$ cat config.mk
export PLATFORM = ihp-sg13g2
export DESIGN_NAME = mul_div_unit
export DESIGN_NICKNAME = d
export VERILOG_FILES = /design/src/rtl/muldiv_pkg.sv /design/src/rtl/div_iter_core.sv /design/src/rtl/mul_div_unit.sv
export SDC_FILE = /design/constraint.sdc
export NUM_CORES = 1
export LEC_CHECK = 0
export BUFFER_PORTS_ARGS = -buffer_cell sg13g2_buf_1
export CAP_MARGIN = 20
export CORE_MARGIN = 20
export CORE_UTILIZATION = 40
export CTS_CLUSTER_SIZE = 6
export DETAILED_ROUTE_END_ITERATION = 10
export SYNTH_ARGS = -nofsm -noshare
export SYNTH_HDL_FRONTEND = slang
export SYNTH_SLANG_ARGS = --single-unit
$ cat constraint.sdc
create_clock -name clk -period 5.6 [get_ports clk]
set_clock_uncertainty 0.15 [all_clocks]
set_input_delay 0.84 -clock clk [delete_from_list [all_inputs] [get_ports clk]]
set_output_delay 0.84 -clock clk [all_outputs]
set_load 0.01 [all_outputs]
$ cat src/rtl/muldiv_pkg.sv
// Shared definitions for the iterative RV32M multiply/divide unit.
// Optional build macro: MULDIV_SINGLE_CYCLE_MUL_EN (single-cycle multiply path).
package muldiv_pkg;

  localparam int MD_XLEN       = 32;
  localparam int MD_HART_ID_W  = 1;
  localparam int MD_REG_ADDR_W = 5;

  localparam logic [5:0] ITER_COUNT = 6'd32;

  // RV32M funct3 encodings
  localparam logic [2:0] MD_MUL    = 3'd0;
  localparam logic [2:0] MD_MULH   = 3'd1;
  localparam logic [2:0] MD_MULHSU = 3'd2;
  localparam logic [2:0] MD_MULHU  = 3'd3;
  localparam logic [2:0] MD_DIV    = 3'd4;
  localparam logic [2:0] MD_DIVU   = 3'd5;
  localparam logic [2:0] MD_REM    = 3'd6;
  localparam logic [2:0] MD_REMU   = 3'd7;

  typedef enum logic [1:0] {
    MD_IDLE   = 2'd0,
    MD_RUN    = 2'd1,
    MD_FINISH = 2'd2
  } md_state_e;

  // rs1 is treated as two's complement for these ops
  function automatic logic op_a_signed(input logic [2:0] op);
    return (op == MD_MULH) || (op == MD_MULHSU) || (op == MD_DIV) || (op == MD_REM);
  endfunction

  // rs2 is treated as two's complement for these ops
  function automatic logic op_b_signed(input logic [2:0] op);
    return (op == MD_MULH) || (op == MD_DIV) || (op == MD_REM);
  endfunction

endpackage

$ cat src/rtl/div_iter_core.sv
// Restoring radix-2 divider datapath working on unsigned magnitudes.
// One quotient bit per step_en cycle; XLEN steps give final quotient/remainder.
// A zero divisor naturally yields an all-ones quotient and remainder = dividend.
module div_iter_core #(
  parameter int XLEN = 32
) (
  input  logic            clk,
  input  logic            rst,
  input  logic            load,
  input  logic            step_en,
  input  logic [XLEN-1:0] dividend,
  input  logic [XLEN-1:0] divisor,
  output logic [XLEN-1:0] quotient,
  output logic [XLEN-1:0] remainder
);

  logic [XLEN-1:0] divisor_r;
  logic [XLEN-1:0] quo_r;
  logic [XLEN-1:0] rem_r;
  logic [XLEN:0]   shifted_s;
  logic [XLEN:0]   diff_s;

  // Trial subtraction: shift next dividend bit into the partial remainder
  always_comb begin
    shifted_s = {rem_r, quo_r[XLEN-1]};
    diff_s    = shifted_s - {1'b0, divisor_r};
  end

  // Quotient/remainder shift register; borrow in diff_s[XLEN] means restore
  always_ff @(posedge clk or posedge rst) begin
    if (rst) begin
      divisor_r <= {XLEN{1'b0}};
      quo_r     <= {XLEN{1'b0}};
      rem_r     <= {XLEN{1'b0}};
    end else if (load) begin
      divisor_r <= divisor;
      quo_r     <= dividend;
      rem_r     <= {XLEN{1'b0}};
    end else if (step_en) begin
      if (diff_s[XLEN]) begin
        rem_r <= shifted_s[XLEN-1:0];
        quo_r <= {quo_r[XLEN-2:0], 1'b0};
      end else begin
        rem_r <= diff_s[XLEN-1:0];
        quo_r <= {quo_r[XLEN-2:0], 1'b1};
      end
    end
  end

  assign quotient  = quo_r;
  assign remainder = rem_r;

endmodule

$ cat src/rtl/mul_div_unit.sv
// Shared iterative RV32M multiply/divide unit with hart/rd tagging.
// Optional build macro: MULDIV_SINGLE_CYCLE_MUL_EN -- multiplies complete in
// one step via a combinational 33x33 signed multiplier; divides stay iterative.
// Note: rst_n is an active-HIGH asynchronous reset (historical port name).
import muldiv_pkg::*;

module mul_div_unit #(
  parameter int XLEN       = MD_XLEN,
  parameter int HART_ID_W  = MD_HART_ID_W,
  parameter int REG_ADDR_W = MD_REG_ADDR_W
) (
  input  logic                  clk,
  input  logic                  rst_n,
  input  logic                  muldiv_start,
  input  logic [2:0]            muldiv_op,
  input  logic [XLEN-1:0]       muldiv_a,
  input  logic [XLEN-1:0]       muldiv_b,
  input  logic [HART_ID_W-1:0]  muldiv_hart_id,
  input  logic [REG_ADDR_W-1:0] muldiv_rd,
  output logic                  muldiv_busy,
  output logic                  muldiv_done,
  output logic [XLEN-1:0]       muldiv_result,
  output logic [HART_ID_W-1:0]  muldiv_done_hart_id,
  output logic [REG_ADDR_W-1:0] muldiv_done_rd
);

  md_state_e              state_r;
  logic [2:0]             op_r;
  logic [5:0]             cnt_r;
  logic                   neg_res_r;
  logic                   neg_rem_r;
  logic                   div_zero_r;
  logic [XLEN-1:0]        mcand_r;
  logic [2*XLEN-1:0]      prod_r;
  logic [HART_ID_W-1:0]   hart_r;
  logic [REG_ADDR_W-1:0]  rd_r;
  logic                   busy_r;
  logic                   done_r;
  logic [XLEN-1:0]        result_r;
  logic [HART_ID_W-1:0]   done_hart_r;
  logic [REG_ADDR_W-1:0]  done_rd_r;

  logic                   accept_s;
  logic                   sign_a_s;
  logic                   sign_b_s;
  logic [XLEN-1:0]        mag_a_s;
  logic [XLEN-1:0]        mag_b_s;
  logic [XLEN:0]          mul_sum_s;
  logic [2*XLEN-1:0]      prod_fix_s;
  logic [XLEN-1:0]        quo_fix_s;
  logic [XLEN-1:0]        rem_fix_s;
  logic [XLEN-1:0]        res_s;
  logic [XLEN-1:0]        div_quo_s;
  logic [XLEN-1:0]        div_rem_s;

  // Operand magnitudes and sign flags for the op presented at accept
  always_comb begin
    accept_s = (state_r == MD_IDLE) && muldiv_start;
    sign_a_s = op_a_signed(muldiv_op) & muldiv_a[XLEN-1];
    sign_b_s = op_b_signed(muldiv_op) & muldiv_b[XLEN-1];
    mag_a_s  = sign_a_s ? -muldiv_a : muldiv_a;
    mag_b_s  = sign_b_s ? -muldiv_b : muldiv_b;
  end

  div_iter_core #(.XLEN(XLEN)) u_div (
    .clk       (clk),
    .rst       (rst_n),
    .load      (accept_s),
    .step_en   (state_r == MD_RUN),
    .dividend  (mag_a_s),
    .divisor   (mag_b_s),
    .quotient  (div_quo_s),
    .remainder (div_rem_s)
  );

  // One shift-add step: add multiplicand into the upper half when LSB is set
  always_comb begin
    mul_sum_s = {1'b0, prod_r[2*XLEN-1:XLEN]}
              + (prod_r[0] ? {1'b0, mcand_r} : {(XLEN+1){1'b0}});
  end

`ifdef MULDIV_SINGLE_CYCLE_MUL_EN
  logic [XLEN-1:0]          a_raw_r;
  logic [XLEN-1:0]          b_raw_r;
  logic signed [XLEN:0]     fa_s;
  logic signed [XLEN:0]     fb_s;
  logic signed [2*XLEN+1:0] fprod_s;

  // Raw operands kept for the combinational multiplier
  always_ff @(posedge clk or posedge rst_n) begin
    if (rst_n) begin
      a_raw_r <= {XLEN{1'b0}};
      b_raw_r <= {XLEN{1'b0}};
    end else if (accept_s) begin
      a_raw_r <= muldiv_a;
      b_raw_r <= muldiv_b;
    end
  end

  // 33x33 signed product; the extra bit selects signed/unsigned per operand
  always_comb begin
    fa_s    = signed'({op_a_signed(op_r) & a_raw_r[XLEN-1], a_raw_r});
    fb_s    = signed'({op_b_signed(op_r) & b_raw_r[XLEN-1], b_raw_r});
    fprod_s = (2*XLEN+2)'(fa_s) * (2*XLEN+2)'(fb_s);
  end
`endif

  // Sign correction and result selection for the finishing op
  always_comb begin
    prod_fix_s = neg_res_r ? -prod_r : prod_r;
`ifdef MULDIV_SINGLE_CYCLE_MUL_EN
    prod_fix_s = fprod_s[2*XLEN-1:0];
`endif
    quo_fix_s  = neg_res_r ? -div_quo_s : div_quo_s;
    rem_fix_s  = neg_rem_r ? -div_rem_s : div_rem_s;
    case (op_r)
      MD_MUL:                       res_s = prod_fix_s[XLEN-1:0];
      MD_MULH, MD_MULHSU, MD_MULHU: res_s = prod_fix_s[2*XLEN-1:XLEN];
      MD_DIV, MD_DIVU:              res_s = div_zero_r ? {XLEN{1'b1}} : quo_fix_s;
      MD_REM, MD_REMU:              res_s = rem_fix_s;
      default:                      res_s = {XLEN{1'b0}};
    endcase
  end

  // Control FSM, multiply datapath, tags and registered outputs
  always_ff @(posedge clk or posedge rst_n) begin
    if (rst_n) begin
      state_r     <= MD_IDLE;
      op_r        <= 3'd0;
      cnt_r       <= 6'd0;
      neg_res_r   <= 1'b0;
      neg_rem_r   <= 1'b0;
      div_zero_r  <= 1'b0;
      mcand_r     <= {XLEN{1'b0}};
      prod_r      <= {(2*XLEN){1'b0}};
      hart_r      <= {HART_ID_W{1'b0}};
      rd_r        <= {REG_ADDR_W{1'b0}};
      busy_r      <= 1'b0;
      done_r      <= 1'b0;
      result_r    <= {XLEN{1'b0}};
      done_hart_r <= {HART_ID_W{1'b0}};
      done_rd_r   <= {REG_ADDR_W{1'b0}};
    end else begin
      done_r <= 1'b0;
      case (state_r)
        MD_IDLE: begin
          if (muldiv_start) begin
            op_r       <= muldiv_op;
            hart_r     <= muldiv_hart_id;
            rd_r       <= muldiv_rd;
            neg_res_r  <= sign_a_s ^ sign_b_s;
            neg_rem_r  <= sign_a_s;
            div_zero_r <= (muldiv_b == {XLEN{1'b0}});
            mcand_r    <= mag_a_s;
            prod_r     <= {{XLEN{1'b0}}, mag_b_s};
            cnt_r      <= ITER_COUNT;
            busy_r     <= 1'b1;
`ifdef MULDIV_SINGLE_CYCLE_MUL_EN
            state_r    <= muldiv_op[2] ? MD_RUN : MD_FINISH;
`else
            state_r    <= MD_RUN;
`endif
          end
        end
        MD_RUN: begin
          prod_r <= {mul_sum_s, prod_r[XLEN-1:1]};
          cnt_r  <= cnt_r - 6'd1;
          if (cnt_r == 6'd1) begin
            state_r <= MD_FINISH;
          end
        end
        MD_FINISH: begin
          result_r    <= res_s;
          done_r      <= 1'b1;
          busy_r      <= 1'b0;
          done_hart_r <= hart_r;
          done_rd_r   <= rd_r;
          state_r     <= MD_IDLE;
        end
        default: begin
          state_r <= MD_IDLE;
          busy_r  <= 1'b0;
        end
      endcase
    end
  end

  assign muldiv_busy         = busy_r;
  assign muldiv_done         = done_r;
  assign muldiv_result       = result_r;
  assign muldiv_done_hart_id = done_hart_r;
  assign muldiv_done_rd      = done_rd_r;

endmodule

==> results.md, run 1 <==
- I/O pins: 116
- Syn Inst Count: 2589
- RSZ-0062 raised after global routing: false
- Root Driver: buf_16
- Fin crit period: 4.23 ns
- Predominant post-synthesis flop cell: dfrbpq_1
- Max-cap violations: 0
- Slew margin rel.: 0.797
- CP most frequent cell: nand4_1
- Crit-path cells: nor2b_1, and2_1, o21ai_1, a221oi_1, nand4_1, a221oi_1, nand4_1, nand4_1, nand4_1, o21ai_1, nand4_1, nand4_1, buf_1, buf_1, buf_1, nor4_2, xnor2_1, o21ai_1
- Number of nets still failing antenna checks after routing: 0
- CP Class: register to register
- Startpoint type of the worst setup path: register
- GRT Total Usage: 0.0925
- Buf/Inv on CP: 3
- Dpl cells: 2571
- Final Hold Vio Count: 0
- Dpl hpwl: 65700 um
- Crit-path max FO: 8
- Starting Density: 0.408
- Max Clk Rate: 0.237 GHz
- Commonest non-fill, non-tap cells in the layout: buf_1 (345), o21ai_1 (336), nand2_1 (293)
- Die Area: 0.113 mm^2
- Max H-tree Level: 3
- DRC: 0
- Synth Register Bits: 252
- Power per cell area: 307 mW/mm^2
- Antenna violations before repair: 0
- DRT Metal2 WL: 39500 um
- WP data required: 5.59 ns
- Post-DR wirelength/cell: 31.2 um
- Setup TNS: 0 ns
- Area of the core: 0.0862 mm^2
- VDD IR max: 0.00848 V
- Taps Inserted: 0
- Min-Delay Path Class: register to register
- Leading cell type in the layout, fill and taps excluded: buf_1
- Worst-Skew Late Latency: 0.28 ns
- Yosys Warn Count: 1
- Slowest CP cell: nand4_1
- Detailed Route WL: 82100 um
- Leakage power: 3260 nW
- Drt first pass iters: 5
- CTS tree: built
- DR vias: 18000
- Num CTS Buffers: 51
- Synth cell types: 35
- Initial DRC count: 1077
- Fraction of layout cells with a size suffix above 1: 0.0354
- Die Width: 336 um
- Die height: 336 um
- Post-CTS Resized: 0
- Crit path max-delay family: simple AND/OR/NAND/NOR gates
- Clock sink count: 252
- Port buffer count: 115
- NumNets Final: 2700
- First-pass GRT wire length: 124000 um
- Vias per cell: 6.84
- Clk pin slew, worst setup/hold paths: 0.02 ns
- Metal4 WL: 3700 um
- Worst slew pin tran: 0.508 ns
- Hold-fix buffers, CTS: 0
- Syn Area/Cell: 13.6 um^2
- Register area share after synthesis: 0.351
- Slew Limit Fails: 0
- Post-Syn Nets: 2665
- Maximum root-to-sink buffer count: 3
- Vias in the first global route: 17500
- Status: complete, no violations
- Final std cells w/o fill: 2628
- Post-CTS setup buffer count: 0
- Total grt overflow: 0
- Area grow syn2layout: 6.14%
- Max stage delay on crit path: 0.34 ns
- FF-to-FF setup slack: 1.37 ns
- Final number of setup-violating endpoints: 0
- Cell Rows: 77
- Metal3 wire len: 38800 um
- Final period utilization: 0.755
- Largest net degree at the start of global routing: 9
- Mapped cell area: 0.0352 mm^2
- CP Data Arrival Time: 4.21 ns
- Max-fanout violation count: 0
- Placer Congestion: 0.514
- Ant diodes: 0
- Critical Path Sink Type: register
## worst paths after layout
check | start | to | cells after the start
worst max-delay path | u_div.quotient[31]$_DFFE_PP0P_ | u_div.remainder[4]$_DFFE_PP0P_ | 18
worst min-delay path | muldiv_result[29]$_DFFE_PP0P_ | muldiv_result[29]$_DFFE_PP0P_ | 2
worst max register to register | u_div.quotient[31]$_DFFE_PP0P_ | u_div.remainder[4]$_DFFE_PP0P_ | 18
worst min register to register | muldiv_result[29]$_DFFE_PP0P_ | muldiv_result[29]$_DFFE_PP0P_ | 2
max in group asynchronous | rst_n | muldiv_done$_DFF_PP0_ | 7
min in group asynchronous | rst_n | mcand_r[8]$_DFFE_PP0P_ | 3
## power by group
part / switching [W] / internal (W)
registers: 0.000701 / 0.00371
clock network: 0.000653 / 0.00148
logic: 0.00293 / 0.00200
## metal layers
metal | GRT usage | up-vias | part of all wire
Metal5 | 0 | - | 0.00067
Metal2 | 0.215 | 8470 | 0.48
Metal3 | 0.157 | 564 | 0.47
Metal4 | 0.00331 | 9 | 0.045
Metal1 | - | 8923 | -
## cell families (layout without fill, tap and decap cells)
group,count (synthesis),after routing,synth area share
simple gates,855,855,0.219
compound gates,660,660,0.187
buf+inv,494,533,0.104
xor+xnor,291,291,0.120
flops,252,252,0.351
mux,37,37,0.0191
## worst min-delay path, delay by kind of cell (launching register included)
family,cells,cell delay (ns)
simple gates,1,0.04
flops,1,0.17
compound gates,1,0.04
## through the flow
stage | utilization | cell area, um^2 | power [W] | worst slack [ns] | hold WS, ns
finish | 0.433 | 37300 | 0.0115 | 1.37 | 0.129
global route | 0.433 | 37300 | 0.0121 | 1.09 | 0.148
CTS | 0.433 | 37300 | 0.0114 | 1.46 | 0.131
detailed placement | 0.403 | 34700 | 0.00925 | 1.46 | 0.125
global placement | 0.403 | 34700 | 0.00913 | 1.60 | 0.122
floorplan | - | 35200 | 0.00827 | 0.144 | 0.113
## registers in the layout, summed over array words and instances, names as in the netlist, 5 cells and up
| register | count |
|---|---|
| cnt_r | 6 |
| prod_r | 64 |
| mcand_r | 32 |
| muldiv_result | 32 |
| muldiv_done_rd | 5 |
| u_div.remainder | 32 |
| u_div.quotient | 32 |
| u_div.divisor_r | 32 |
| rd_r | 5 |
## cell type report
type	count	area, um^2
inverters	131	713
flip-flops and latches	252	12300
repair buffers	345	2500
multi-input cells	1843	19200
clock buffers	57	2590
fillers	5265	48900
## synth_stat cells, types with 42 or more instances
master / instances / area [um^2]
nor2_1: 147 / 1070
buf_1: 311 / 2260
or2_1: 42 / 381
dfrbpq_1: 252 / 12300
xor2_1: 62 / 900
nand2b_1: 59 / 535
nor3_1: 47 / 426
a21oi_1: 110 / 998
inv_1: 131 / 713
o21ai_1: 336 / 3050
a22oi_1: 140 / 1520
nand3_1: 43 / 390
nand2_1: 293 / 2130
xnor2_1: 229 / 3320
(Power assumes the default switching activity.)
==> run 2: changes to the inputs <==
==> constraint.sdc (replaced) <==
create_clock -name clk -period 4.35 [get_ports clk]
set_clock_uncertainty 0.15 [all_clocks]
set_input_delay 0.6525 -clock clk [delete_from_list [all_inputs] [get_ports clk]]
set_output_delay 0.6525 -clock clk [all_outputs]
set_load 0.01 [all_outputs]
==> results.md, run 2 (same netlist as run 1, synthesis figures left out) <==
- Total grt overflow: 0 (unchanged)
- GRT Total Usage: 0.0951 (+0.00253)
- Die Width: 336 um (unchanged)
- Post-CTS setup buffer count: 0 (unchanged)
- Area of the core: 0.0862 mm^2 (unchanged)
- Final number of setup-violating endpoints: 0 (unchanged)
- Final Hold Vio Count: 0 (unchanged)
- Fin crit period: 3.93 ns (-0.300 ns)
- Post-route cell area: 0.0373 mm^2 (about the same)
- Root Driver: buf_16
- Slew Limit Fails: 0 (unchanged)
- Slew margin rel.: 0.577 (-0.221)
- Commonest non-fill, non-tap cells in the layout: buf_1 (346), o21ai_1 (336), nand2_1 (293)
- Maximum root-to-sink buffer count: 3 (unchanged)
- Max Clk Rate: 0.255 GHz (+7.6%)
- Metal2 Use GR: 0.223 (+0.00785)
- Power per cell area: 396 mW/mm^2 (+29%)
- Post-CTS Resized: 0 (unchanged)
- Critical Path Sink Type: register
- Hold-fix buffers, CTS: 0 (unchanged)
- Antenna violations before repair: 0 (unchanged)
- Dpl hpwl: 67400 um (+2.6%)
- Number of nets still failing antenna checks after routing: 0 (unchanged)
- Status: complete, no violations
- Clock sink count: 252 (unchanged)
- Ant diodes: 0 (unchanged)
- Placer Congestion: 0.517 (+0.60%)
- Worst Hold Endpoint: muldiv_result[14]$_DFFE_PP0P_
- Max H-tree Level: 3 (unchanged)
- Min-Delay Path Class: register to register
- RSZ-0062 raised after global routing: false
- FF-to-FF setup slack: 0.42 ns (-0.95 ns)
- Post-DR wirelength/cell: 31.8 um (+2.0%)
- Final std cells w/o fill: 2629 (+0.038%)
- DRC: 0 (unchanged)
- Metal3 GRT Util: 0.159 (+0.00129)
- Critical hold path startpoint: muldiv_result[14]$_DFFE_PP0P_
- Fraction of layout cells with a size suffix above 1: 0.0358 (+0.000367)
- Leading cell type in the layout, fill and taps excluded: buf_1
- Drt first pass iters: 4 (-1)
- Starting Density: 0.408 (unchanged)
- Max-fanout violation count: 0 (unchanged)
- NumNets Final: 2701 (+0.037%)
- Leakage power: 3250 nW (-0.26%)
- Taps Inserted: 0 (unchanged)
- Hold Crit Depth: 2 (unchanged)
- Cell Rows: 77 (unchanged)
- Final hold slack: 0.133 ns (+0.00382 ns)
- R2r startpoint: u_div.divisor_r[0]$_DFFE_PP0P_
- Vias per cell: 6.88 (+0.69%)
- Worst slew pin tran: 1.06 ns (+0.554 ns)
- Initial DRC count: 1077 (unchanged)
- Dpl cells: 2572 (+0.039%)
- First-pass GRT wire length: 127000 um (+2.5%)
- Setup TNS: 0 ns (unchanged)
- Die height: 336 um (unchanged)
- Die Area: 0.113 mm^2 (unchanged)
- Clk pin slew, worst setup/hold paths: 0.02 ns (about the same)
- CP Class: register to register
- Metal4 usage: 0.00406 (+0.000751)
- Detailed Route WL: 83700 um (+2.0%)
- WP data required: 4.34 ns (-1.25 ns)
- Num CTS Buffers: 51 (unchanged)
- DR vias: 18100 (+0.72%)
- FF-to-FF End: u_div.remainder[2]$_DFFE_PP0P_
- Port buffer count: 115 (unchanged)
- Max reg flops: 64 (unchanged)
- Largest net degree at the start of global routing: 9 (unchanged)
- DP Area: 0.0347 mm^2 (about the same)
- Biggest register: prod_r
- Final period utilization: 0.903 (+0.148)
- CP Data Arrival Time: 3.91 ns (-0.30 ns)
- Area grow syn2layout: 6.17% (about the same)
- Max-cap violations: 0 (unchanged)
- Most used routing layer: Metal2
- Vias in the first global route: 17700 (+0.92%)
- R2r worst-path depth: 17 (-1)
- Crit-path max FO: 8 (unchanged)
- VDD IR max: 0.0142 V (+68%)
- Worst-Skew Late Latency: 0.28 ns (about the same)
- CTS tree: built
- Startpoint type of the worst setup path: register
- I/O pins: 116 (unchanged)
run 2: changes by cell type in the layout (fill, tap and decap cells not counted), sizes merged:
| cell | delta |
|---|---|
| buf | +1 |
run 2: cell type report:
cell class,count,area (um^2)
fill,5284,48900
multi-input combinational,1843,19200
sequential,252,12300
clock buffer,57,2590
timing repair buffer,346,2510
inverter,131,715
run 2: how the worst max path moves through the flow:
stage / startpoint / to / slack, ns
detailed placement: muldiv_b[0] / u_div.divisor_r[31]$_DFFE_PP0P_ / 0.50
finish: u_div.divisor_r[0]$_DFFE_PP0P_ / u_div.remainder[2]$_DFFE_PP0P_ / 0.42
CTS: u_div.divisor_r[0]$_DFFE_PP0P_ / u_div.remainder[2]$_DFFE_PP0P_ / 0.49
global placement: muldiv_b[0] / u_div.divisor_r[31]$_DFFE_PP0P_ / 0.59
floorplan: rst_n / cnt_r[0]$_DFFE_PP0P_ / 1.18
global route: u_div.divisor_r[0]$_DFFE_PP0P_ / u_div.remainder[2]$_DFFE_PP0P_ / 0.1
run 2: worst max-delay path: stages, from the launching register on:
cell      delay [ns]
dfrbpq_1        0.20
nor2b_1         0.15
and2_1          0.13
o21ai_1         0.15
a221oi_1        0.27
nand4_1         0.35
a221oi_1        0.30
nand4_1         0.30
nand4_1         0.10
nand4_1         0.25
o21ai_1         0.29
buf_1           0.17
nand3_1         0.11
nand4_1         0.23
buf_1           0.29
nor4_2          0.11
xnor2_1         0.12
o21ai_1         0.11
run 2: power breakdown:
part / internal, W / switching, W / total (W)
combinational: 0.00258 / 0.00381 / 0.00639
clock: 0.00190 / 0.000856 / 0.00276
sequential: 0.00477 / 0.000882 / 0.00565
total: 0.00925 / 0.00554 / 0.0148
run 2: stage by stage:
step	total power (W)	utilization	setup WS, ns
after global routing	0.0157	0.433	0.0987
final	0.0148	0.433	0.422
after detailed placement	0.0119	0.403	0.500
after floorplan	0.0106	-	1.18
after global placement	0.0117	0.403	0.592
after CTS	0.0147	0.433	0.488
run 2: per-layer routing:
metal / wire (um) / up-vias
Metal3: 39200 / 643
Metal2: 40200 / 8506
Metal1: - / 8934
Metal5: 278 / -
Metal4: 4090 / 13
==> run 3: changes to the inputs <==
--- a/config.mk
+++ b/config.mk
@@ -7,6 +7,7 @@
 export LEC_CHECK = 0
 export BUFFER_PORTS_ARGS = -buffer_cell sg13g2_buf_1
 export CAP_MARGIN = 20
+export CORE_ASPECT_RATIO = 1.5
 export CORE_MARGIN = 20
 export CORE_UTILIZATION = 40
 export CTS_CLUSTER_SIZE = 6
==> results.md, run 3 (same netlist as run 1, synthesis figures left out) <==
- Status: complete, no violations
- Max reg flops: 64 (unchanged)
- PnR Total Power: 0.0148 W (-0.27%)
- Final Hold Vio Count: 0 (unchanged)
- Ant diodes: 0 (unchanged)
- Final hold slack: 0.130 ns (-0.00257 ns)
- Largest net degree at the start of global routing: 9 (unchanged)
- Maximum root-to-sink buffer count: 3 (unchanged)
- Post-DR wirelength/cell: 31.2 um (-2.0%)
- Commonest non-fill, non-tap cells in the layout: buf_1 (347), o21ai_1 (336), nand2_1 (293)
- Biggest register: prod_r
- DRC: 0 (unchanged)
- Die Area: 0.114 mm^2 (+0.43%)
- Die Width: 282 um (-16%)
- Drt first pass iters: 7 (+3)
- Fin crit period: 3.81 ns (-0.119 ns)
- VDD IR max: 0.00701 V (-51%)
- Starting Density: 0.405 (-0.00236)
- Area grow syn2layout: 6.24% (about the same)
- Worst-Skew Late Latency: 0.28 ns (about the same)
- Setup TNS: 0 ns (unchanged)
- Max H-tree Level: 3 (unchanged)
- Number of nets still failing antenna checks after routing: 0 (unchanged)
- Hold-fix buffers, CTS: 0 (unchanged)
- Critical Path Sink Type: register
- Post-CTS setup buffer count: 0 (unchanged)
- RSZ-0062 raised after global routing: false
- Vias per cell: 6.96 (+1.1%)
- Max-cap violations: 0 (unchanged)
- Metal4 WL: 6680 um (+63%)
- I/O pins: 116 (unchanged)
- Critical hold path startpoint: muldiv_result[5]$_DFFE_PP0P_
- Total grt overflow: 0 (unchanged)
- Port buffer count: 115 (unchanged)
- First-pass GRT wire length: 123000 um (-3.3%)
- Setup ws final: 0.541 ns (+0.119 ns)
- CTS tree: built
- Dpl ws: 0.588 ns (+0.0884 ns)
- NumNets Final: 2704 (+0.11%)
- Most used routing layer: Metal2
- Clock sink count: 252 (unchanged)
- Post-CTS Resized: 0 (unchanged)
- Metal2 Use GR: 0.249 (+0.0258)
- R2r startpoint: u_div.divisor_r[0]$_DFFE_PP0P_
- Taps Inserted: 0 (unchanged)
- DR vias: 18300 (+1.3%)
- Initial DRC count: 1494 (+39%)
- Metal3 wire len: 33100 um (-16%)
- Metal4 usage: 0.00650 (+0.00245)
- Placer Congestion: 0.548 (+6.0%)
- Final number of setup-violating endpoints: 0 (unchanged)
- Die height: 403 um (+20%)
- Slew margin rel.: 0.804 (+0.227)
- Max Clk Rate: 0.263 GHz (+3.1%)
- DRT Metal2 WL: 42300 um (+5.3%)
- Metal3 GRT Util: 0.130 (-0.0287)
- Vias in the first global route: 17000 (-3.6%)
- Leakage power: 3270 nW (+0.68%)
- Area of the core: 0.0867 mm^2 (+0.58%)
- GRT Total Usage: 0.0927 (-0.00237)
- Detailed Route WL: 82100 um (-1.9%)
- Max-fanout violation count: 0 (unchanged)
- Power per cell area: 395 mW/mm^2 (-0.34%)
- Leading cell type in the layout, fill and taps excluded: buf_1
- Antenna violations before repair: 1 (+1)
- Startpoint type of the worst setup path: register
- Dpl hpwl: 66900 um (-0.68%)
- Clk pin slew, worst setup/hold paths: 0.03 ns (about the same)
- Worst slew pin tran: 0.493 ns (-0.569 ns)
- Final period utilization: 0.876 (-0.0273)
- CP Class: register to register
- Crit-path max FO: 8 (unchanged)
- WP data required: 4.35 ns (about the same)
- Cell Rows: 95 (+23%)
- Root Driver: buf_16
- Critical Path Source: u_div.divisor_r[0]$_DFFE_PP0P_
- Fraction of layout cells with a size suffix above 1: 0.0365 (+0.000719)
- Num CTS Buffers: 51 (unchanged)
- CP Data Arrival Time: 3.81 ns (-0.10 ns)
- Min-Delay Path Class: register to register
- Slew Limit Fails: 0 (unchanged)
==> run 3: changes by cell type in the layout (fill, tap and decap cells not counted), sizes merged <==
cell | before | now
buf | 403 | 406
==> run 3: area by class of cell <==
cell class              instances  area, um^2
fillers                      5368       49400
multi-input cells            1843       19200
flip-flops and latches        252       12300
clock buffers                  57        2590
repair buffers                349        2540
inverters                     131         715
==> run 3: report_power, final <==
part | switching, W | internal (W)
combinational | 0.00379 | 0.00258
clock | 0.000823 | 0.00190
sequential | 0.000889 | 0.00477
total | 0.00550 | 0.00926
==> run 3: per-stage QoR <==
stage	instance area [um^2]	util	cells
floorplan	35200	-	2589
global placement	34800	0.401	2575
detailed placement	34800	0.401	2575
CTS	37300	0.431	2632
global route	37300	0.431	2632
finish	37300	0.431	2632
==> run 3: layer usage <==
metal / vias to the layer above / part of all wire
Metal3: 867 / 0.40
Metal1: 8969 / -
Metal4: 25 / 0.081
Metal5: - / 0.0012
Metal2: 8463 / 0.51
==> run 3: worst paths after layout <==
check | end | slack, ns | cells past startpoint
worst max-delay path | u_div.remainder[8]$_DFFE_PP0P_ | 0.54 | 16
worst min-delay path | muldiv_result[5]$_DFFE_PP0P_ | 0.13 | 2
worst max register to register | u_div.remainder[8]$_DFFE_PP0P_ | 0.54 | 16
worst min register to register | muldiv_result[5]$_DFFE_PP0P_ | 0.13 | 2
max in group asynchronous | muldiv_result[24]$_DFFE_PP0P_ | 2.41 | 7
min in group asynchronous | u_div.divisor_r[7]$_DFFE_PP0P_ | 0.60 | 3
==> run 3: worst max-delay path, cell delays in order, from the launching register on <==
cell and delay [ns]:
dfrbpq_1 0.23, nor2b_1 0.17, and2_1 0.12, o21ai_1 0.11
a221oi_1 0.26, nand4_1 0.31, a221oi_1 0.29, nand4_1 0.32
nand4_1 0.11, nand4_1 0.24, o21ai_1 0.30, a22oi_1 0.18
or2_1 0.25, buf_1 0.24, nor4_2 0.19, xnor2_1 0.10
o21ai_1 0.10
